## src/rtl/memwb_skid_stage.sv

```systemverilog
// MEM/WB pipeline stage: valid/ready handshake with a 2-entry skid buffer (main + skid).
// Optional feature: define MEMWB_WBMUX_EN to add the registered writeback-data output WbDataOut.
module memwb_skid_stage #(
  parameter int unsigned DATA_W = 64,
  parameter int unsigned RD_W   = 5
) (
  input  logic              clk,
  input  logic              reset,
  input  logic              flush,
  input  logic              in_valid,
  output logic              in_ready,
  input  logic              MemToReg,
  input  logic              RegWrite,
  input  logic [DATA_W-1:0] ReadData,
  input  logic [DATA_W-1:0] AluResult,
  input  logic [RD_W-1:0]   rd,
  output logic              out_valid,
  input  logic              out_ready,
  output logic              MemToRegOut,
  output logic              RegWriteOut,
  output logic [DATA_W-1:0] ReadDataOut,
  output logic [DATA_W-1:0] AluResultOut,
  output logic [RD_W-1:0]   rdOut,
  output logic [1:0]        occupancy
`ifdef MEMWB_WBMUX_EN
  ,
  output logic [DATA_W-1:0] WbDataOut
`endif
);

  typedef enum logic [1:0] {
    StEmpty = 2'd0,
    StOne   = 2'd1,
    StFull  = 2'd2
  } stateT;

  typedef struct packed {
    logic              memToReg;
    logic              regWrite;
    logic [DATA_W-1:0] readData;
    logic [DATA_W-1:0] aluResult;
    logic [RD_W-1:0]   rd;
`ifdef MEMWB_WBMUX_EN
    logic [DATA_W-1:0] wbData;
`endif
  } entryT;

  stateT stateQ, stateD;
  entryT mainQ, mainD;
  entryT skidQ, skidD;
  entryT inEntry;
  logic  inReadyQ;
  logic  outValidQ;
  logic  accept;
  logic  pop;
  logic  loadMainIn;
  logic  loadMainSkid;
  logic  loadSkid;
  logic  clearSkid;

  assign accept = in_valid & inReadyQ;
  assign pop    = outValidQ & out_ready;

  always_comb begin
    inEntry           = '0;
    inEntry.memToReg  = MemToReg;
    inEntry.regWrite  = RegWrite;
    inEntry.readData  = ReadData;
    inEntry.aluResult = AluResult;
    inEntry.rd        = rd;
`ifdef MEMWB_WBMUX_EN
    // Writeback select resolved at load so the output is a plain flop.
    inEntry.wbData    = MemToReg ? ReadData : AluResult;
`endif
  end

  always_comb begin
    stateD       = stateQ;
    loadMainIn   = 1'b0;
    loadMainSkid = 1'b0;
    loadSkid     = 1'b0;
    clearSkid    = 1'b0;
    case (stateQ)
      StEmpty: begin
        if (accept) begin
          stateD     = StOne;
          loadMainIn = 1'b1;
        end
      end
      StOne: begin
        if (accept && pop) begin
          loadMainIn = 1'b1;
        end else if (accept) begin
          stateD   = StFull;
          loadSkid = 1'b1;
        end else if (pop) begin
          stateD = StEmpty;
        end
      end
      StFull: begin
        if (pop) begin
          stateD       = StOne;
          loadMainSkid = 1'b1;
          clearSkid    = 1'b1;
        end
      end
      default: stateD = StEmpty;
    endcase
    // Flush drops everything, including a same-cycle accept; data regs keep stale values.
    if (flush) begin
      stateD       = StEmpty;
      loadMainIn   = 1'b0;
      loadMainSkid = 1'b0;
      loadSkid     = 1'b0;
      clearSkid    = 1'b0;
    end
  end

  always_comb begin
    mainD = mainQ;
    if (loadMainIn) begin
      mainD = inEntry;
    end else if (loadMainSkid) begin
      mainD = skidQ;
    end
  end

  always_comb begin
    skidD = skidQ;
    if (loadSkid) begin
      skidD = inEntry;
    end else if (clearSkid) begin
      skidD = '0;
    end
  end

  always_ff @(posedge clk or negedge reset) begin
    if (!reset) begin
      stateQ    <= StEmpty;
      mainQ     <= '0;
      skidQ     <= '0;
      inReadyQ  <= 1'b1;
      outValidQ <= 1'b0;
    end else begin
      stateQ    <= stateD;
      mainQ     <= mainD;
      skidQ     <= skidD;
      inReadyQ  <= (stateD != StFull);
      outValidQ <= (stateD != StEmpty);
    end
  end

  assign in_ready     = inReadyQ;
  assign out_valid    = outValidQ;
  assign occupancy    = stateQ;
  assign MemToRegOut  = mainQ.memToReg;
  assign ReadDataOut  = mainQ.readData;
  assign AluResultOut = mainQ.aluResult;
  assign rdOut        = mainQ.rd;
  // Bubbles and writes to x0 never reach the register file.
  assign RegWriteOut  = mainQ.regWrite & outValidQ & (mainQ.rd != '0);
`ifdef MEMWB_WBMUX_EN
  assign WbDataOut    = mainQ.wbData;
`endif

endmodule

```

## config.mk

```make
export PLATFORM = asap7
export DESIGN_NAME = memwb_skid_stage
export DESIGN_NICKNAME = d
export VERILOG_FILES = /design/src/rtl/memwb_skid_stage.sv
export SDC_FILE = /design/constraint.sdc
export NUM_CORES = 1
export LEC_CHECK = 0
export BUFFER_PORTS_ARGS = -buffer_cell BUFx2_ASAP7_75t_R
export CAP_MARGIN = 20
export CORE_AREA = 1 1 21.3 21.5
export CORNER = BC
export CTS_BUF_LIST = BUFx8_ASAP7_75t_R BUFx16f_ASAP7_75t_R
export CTS_CLUSTER_DIAMETER = 15
export DETAILED_ROUTE_END_ITERATION = 10
export DIE_AREA = 0 0 22.3 22.5
export PLACE_DENSITY_LB_ADDON = 0.15
export SETUP_SLACK_MARGIN = 30.0
export SLEW_MARGIN = 20
export SYNTH_ARGS = -nofsm -noshare
export SYNTH_HDL_FRONTEND = slang
export SYNTH_SLANG_ARGS = --single-unit
```

## constraint.sdc

```tcl
# times in ps, capacitances in fF
create_clock -name clk -period 250 [get_ports clk]
set_clock_uncertainty 10 [all_clocks]
set_input_delay 37.5 -clock clk [delete_from_list [all_inputs] [get_ports clk]]
set_output_delay 37.5 -clock clk [all_outputs]
set_load 10 [all_outputs]
```

==> results.ini, run 1 <==
[run_status]
status = completed

[clock_tree]
clk_pin_slew_ps = 12
cts_sinks = 274
cts_buffer_depth = 3
cts-root-buf = BUFx8
cts_tree = done
cts_buffers = 31
cts_max_level = 1
clk_latency_ps = 65

[timing]
slew_headroom_pct = 44.8
setup_viol = 0
finalSetupTns_ps = 0
hold_viol_final = 0
period_needed_ps = 233
holdWs_ps = 2.53
worst_pin_slew_ps = 177
period_share_pct = 93.0
drv_slew = 0
rsz0062_at_grt = yes
fmax_mhz = 4300

[worst_setup_path]
cp.required_ps = 203
endpoint_kind = output port
start_kind = flop
cp_cell_sequence = AND5x1 -> OR3x1 -> INVx1 -> BUFx6f
worstSetupPathType = flop to output port
critical_path.slowest_cell = DFFASRHQNx1
cpPeakStageDelay_ps = 47
rr_worst_depth = 5
crit_path_max_fanout = 2
critical_path_arrival_ps = 185

[finish]
diodes = 0
seq_area_um2 = 104
fill_cells = 1990
multi_input_area_um2 = 65.7
final_nets = 2344
final_area_um2 = 269
drive_gt1_share_pct = 40.6
instances_no_fill = 2374
syn2layout_area_growth_pct = 31.7

[place]
hpwlAfterDp_mm = 3.04
io_buffers = 278
placed_cell_area_um2 = 226
dp.cells = 1873
gp_congestion = 0.546

[drt]
viasPerCell = 6.98
drt_iter0_markers = 489
drt-pass1-iter-count = 4
num_vias = 16600
ant_nets = 0
routed_wl_mm = 5.02
drc = 0
wl_per_cell_um = 2.11

[yosys]
synth_compound_area_share_pct = 25.8
avgSynthCellArea_um2 = 0.148
synth_most_common_cell = DFFASRHQNx1
synthTopCellsByCount = DFFASRHQNx1, INVx1, AO32x1
synthTopCellsByArea = DFFASRHQNx1, AO32x1, AOI22x1, BUFx2, INVx1
synth_comb_area_leader = compound AO/OA/AOI/OAI gates
synth-seq-cells = 274
ys.warnings.count = 1
synthAdderAreaFrac_pct = 0
synth_xor_xnor_area_share_pct = 0
ys_seq_area_share_pct = 50.9
synth_flop_cell = DFFASRHQNx1
synth_top_area_cell = DFFASRHQNx1
syn-cell-area_um2 = 204
synth_cell_type_count = 26
syn_inst = 1377
synthArstFlopShare_pct = 100
synth_simple_gate_area_share_pct = 6.40
yosys.area.top_type_share_pct = 50.9

[min_path]
holdPathStages = 4
hp-class = input pin to flop

[pwr]
pwr_density_cell_mw_per_mm2 = 26200
peakVddDrop_mv = 10.7
p_leak_nw = 127
p_total_mw = 7.04

[floorplanning]
dieArea_um2 = 502
die_h_um = 22.5
ios = 279
row_count = 75
initial_core_util_pct = 49.7
core_um2 = 410
die_w_um = 22.3

[global_route]
grt_pass1_vias = 15400
grt_pass1_wl_mm = 7.81
globalRouteOverflowTotal = 0
grt_max_degree = 94
track_usage_pct = 11.6

[flow_run]
drv_cap = 0

[worst max-delay path, delay by kind of cell, from the launching register on]
kind | cells | cell delay [ps]
DFF | 1 | 46
and+or+nand+nor | 2 | 47
buffers and inverters | 2 | 25
[final timing paths]
kind | slack, ps | to | startpoint
worst max-delay path | 17 | RegWriteOut | rdOut[4]$_DFFE_PN0P_
worst max register to register | 26 | ReadDataOut[60]$_DFFE_PN0P_ | out_valid$_DFF_PN0_
worst min register to register | 37 | skidQ[104]$_DFFE_PN0P_ | skidQ[104]$_DFFE_PN0P_
worst min-delay path | 3 | skidQ[85]$_DFFE_PN0P_ | ReadData[16]
max in group asynchronous | 137 | AluResultOut[15]$_DFFE_PN0P_ | reset
min in group asynchronous | 6 | in_ready$_DFF_PN1_ | reset
[layer usage]
metal | global-route usage [%] | routed length (µm) | up-vias | share of wire [%]
M7 | 0 | 0 | - | 0
M4 | 2.51 | 549 | 208 | 11
M1 | - | - | 6084 | -
M5 | 2.94 | 193 | 0 | 3.8
M3 | 24.8 | 2600 | 1224 | 52
M6 | 0 | 0 | 0 | 0
M2 | 26.5 | 1670 | 9059 | 33
[state kept, by name (all words and copies together), names as in the netlist]
name and flops:
AluResultOut 64, MemToRegOut 1, ReadDataOut 64, in_ready 1, mainQ 1, occupancy 2
out_valid 1, rdOut 5, skidQ 135
[per-stage QoR]
step / util [%] / setup WS, ps
6_report: 65.5 / 17.5
5_1_grt: 65.5 / 11.6
4_1_cts: 64.1 / 15.1
3_5_place_dp: 55.1 / 32.1
3_3_place_gp: 55.1 / 27.9
2_1_floorplan: - / 38.8
[cell usage in the layout, fill, tap and decap left out, types with 25 or more instances in the layout]
| master | Yosys | layout |
|---|---|---|
| AO32x1 | 209 | 209 |
| AO32x2 | 60 | 60 |
| AOI22x1 | 134 | 134 |
| BUFx2 | 208 | 700 |
| BUFx3 | 39 | 45 |
| BUFx6f | 9 | 25 |
| BUFx8 | 0 | 44 |
| DFFASRHQNx1 | 274 | 274 |
| INVx1 | 273 | 284 |
| NAND2x1 | 136 | 136 |
| TIEHIx1 | 1 | 274 |
[logic make-up after synthesis]
logic type / count (synthesis)
compound gates: 410
buf+inv: 544
flops: 274
other cells: 1
simple gates: 148
[report_power, final]
group | internal, mW | switching, mW
combinational | 1.18 | 1.71
clock | 0.746 | 0.581
sequential | 2.34 | 0.473
total | 4.27 | 2.77
[cell type report]
| type | instances | area share [%] |
|---|---|---|
| clock inverters | 12 | 0.201 |
| inverters | 276 | 4.52 |
| well taps | 150 | 1.63 |
| repair buffers | 789 | 23.4 |
| tie cells | 274 | 4.46 |
| flip-flops and latches | 274 | 38.7 |
| multi-input cells | 558 | 24.5 |
| clock buffers | 41 | 2.67 |
[repair_timing]
item,CTS,global route
gates resized for setup,3,28
gates cloned,0,5
pin swaps,1,7
endpoints found under the setup margin,9,139
setup buffers,8,12
hold buffers,388,35
endpoints found under the hold margin,319,37
Power figures use the tool's default switching activity.
==> inputs of run 2 (changes only) <==
PLACE_DENSITY = 0.73   (was not set)
PLACE_DENSITY_LB_ADDON = not set   (was 0.15)
==> results.ini, run 2 (same netlist as run 1, synthesis figures left out) <==
[finish]
syn2layout_area_growth_pct = 31.5
final_nets = 2343
final_cell_mix = BUFx2, INVx1, DFFASRHQNx1, TIEHIx1, AO32x1
fill_cells = 1833
drive_gt1_share_pct = 40.4
final_common_cell = BUFx2
regMostFlops = skidQ
diodes = 0
largest_register_ffs = 135

[timing]
period_share_pct = 91.3
rsz0062_at_grt = yes
period_needed_ps = 228
hold_viol_final = 0
finalSetupTns_ps = 0
slew_headroom_pct = 58.3
fmax_mhz = 4380
setup_viol = 0
drv_slew = 0
worst_pin_slew_ps = 134
holdWs_ps = 2.34

[drt]
drc = 0
dr_wl_m4_um = 671
drt_iter0_markers = 530
viasPerCell = 7.15
top_layer_used = M7
wl_m2_mm = 1.61
wl_m3_mm = 2.70
drt-pass1-iter-count = 4
routed_wl_mm = 5.17
num_vias = 17000
wl_per_cell_um = 2.18
ant_nets = 0

[floorplanning]
dieArea_um2 = 502
die_h_um = 22.5
row_count = 75
die_w_um = 22.3
initial_core_util_pct = 49.7
ios = 279
core_um2 = 410

[clock_tree]
cts-root-buf = BUFx8
cts_buffer_depth = 3
clk_pin_slew_ps = 13
cts_buffers = 31
cts_max_level = 1
cts_sinks = 274
cts_tree = done
clk_latency_ps = 66

[pwr]
peakVddDrop_mv = 8.22
power.share.combinational_pct = 41.4
p_leak_nw = 128
pwr_density_cell_mw_per_mm2 = 25900
power_switching_mw = 2.79
swShare_pct = 40.1
power.internal_mw = 4.16
seqPwrFrac_pct = 40.5
clock_power_share_pct = 18.1

[min_path]
hp-class = input pin to flop
holdPathStages = 4

[global_route]
track_usage_pct = 11.7
grt_pass1_wl_mm = 7.93
grt_max_degree = 91
globalRouteOverflowTotal = 0
grt_pass1_vias = 15900

[worst_setup_path]
start_kind = flop
r2r_setup_slack_ps = 28
worstSetupPathType = flop to output port
startpoint = rdOut[2]$_DFFE_PN0P_
rr_worst_depth = 6
cp-endpoint = RegWriteOut
crit_path_max_fanout = 2
cp.required_ps = 203
reg2reg_to = AluResultOut[50]$_DFFE_PN0P_
critical_path_arrival_ps = 181
r2r_start = occupancy[0]$_DFF_PN0_
endpoint_kind = output port

[place]
hpwlAfterDp_mm = 3.01
io_buffers = 278
gp_congestion = 0.547

[flow_run]
drv_cap = 0

[run_status]
status = completed

run 2: cell type report:
cell class / count / area (µm²) / share of cell area (%)
flip-flops and latches: 274 / 104 / 38.7
multi-input cells: 559 / 65.8 / 24.5
repair buffers: 787 / 62.9 / 23.5
inverters: 276 / 12.1 / 4.53
tie cells: 274 / 12.0 / 4.47
clock buffers: 36 / 6.30 / 2.35
well taps: 150 / 4.37 / 1.63
clock inverters: 18 / 0.875 / 0.326
run 2: timing repair:
action,in CTS,in global routing
pin swaps,1,10
hold endpoints to repair,308,25
setup endpoints to repair,10,118
setup buffers,5,19
gates resized for setup,6,45
gates cloned,0,8
hold buffers,388,25
run 2: worst min-delay path by stage:
stage / to / from
final: skidQ[53]$_DFFE_PN0P_ / AluResult[48]
after global routing: rdOut[2]$_DFFE_PN0P_ / rd[2]
after CTS: skidQ[60]$_DFFE_PN0P_ / AluResult[55]
after floorplan: in_ready$_DFF_PN1_ / reset
after global placement: skidQ[104]$_DFFE_PN0P_ / skidQ[104]$_DFFE_PN0P_
after detailed placement: skidQ[104]$_DFFE_PN0P_ / skidQ[104]$_DFFE_PN0P_
run 2: stage by stage:
step / instance area, µm² / worst slack (ps) / util, % / power, mW / instances
final: 268 / 21.7 / 65.4 / 6.95 / 2374
after global routing: 268 / 15.7 / 65.4 / 7.15 / 2374
after CTS: 262 / 17.3 / 63.8 / 6.89 / 2322
after detailed placement: 226 / 33.6 / 55.0 / 5.39 / 1875
after global placement: 226 / 34.1 / 55.0 / 5.36 / 1875
after floorplan: 216 / 38.8 / - / 5.12 / 1650
run 2: power groups by stage:
stage	clock network, mW	registers (mW)	logic (mW)
final	1.26	2.82	2.88
after CTS	1.26	2.81	2.82
after floorplan	0	2.80	2.33
after detailed placement	0	2.85	2.55
after global routing	1.32	2.85	2.98
after global placement	0	2.83	2.53
run 2: metal layers:
layer | global-route usage (%) | vias to the layer above
M1 | - | 6085
M3 | 25.4 | 1537
M4 | 2.82 | 233
M2 | 26.1 | 9119
M6 | 0 | 2
M7 | 0 | -
M5 | 2.84 | 2
run 2: critical path, stage by stage (launching register included):
cell and delay [ps]:
DFFASRHQNx1 43, AND5x1 32, OR3x1 15, INVx2 7
BUFx6f 15
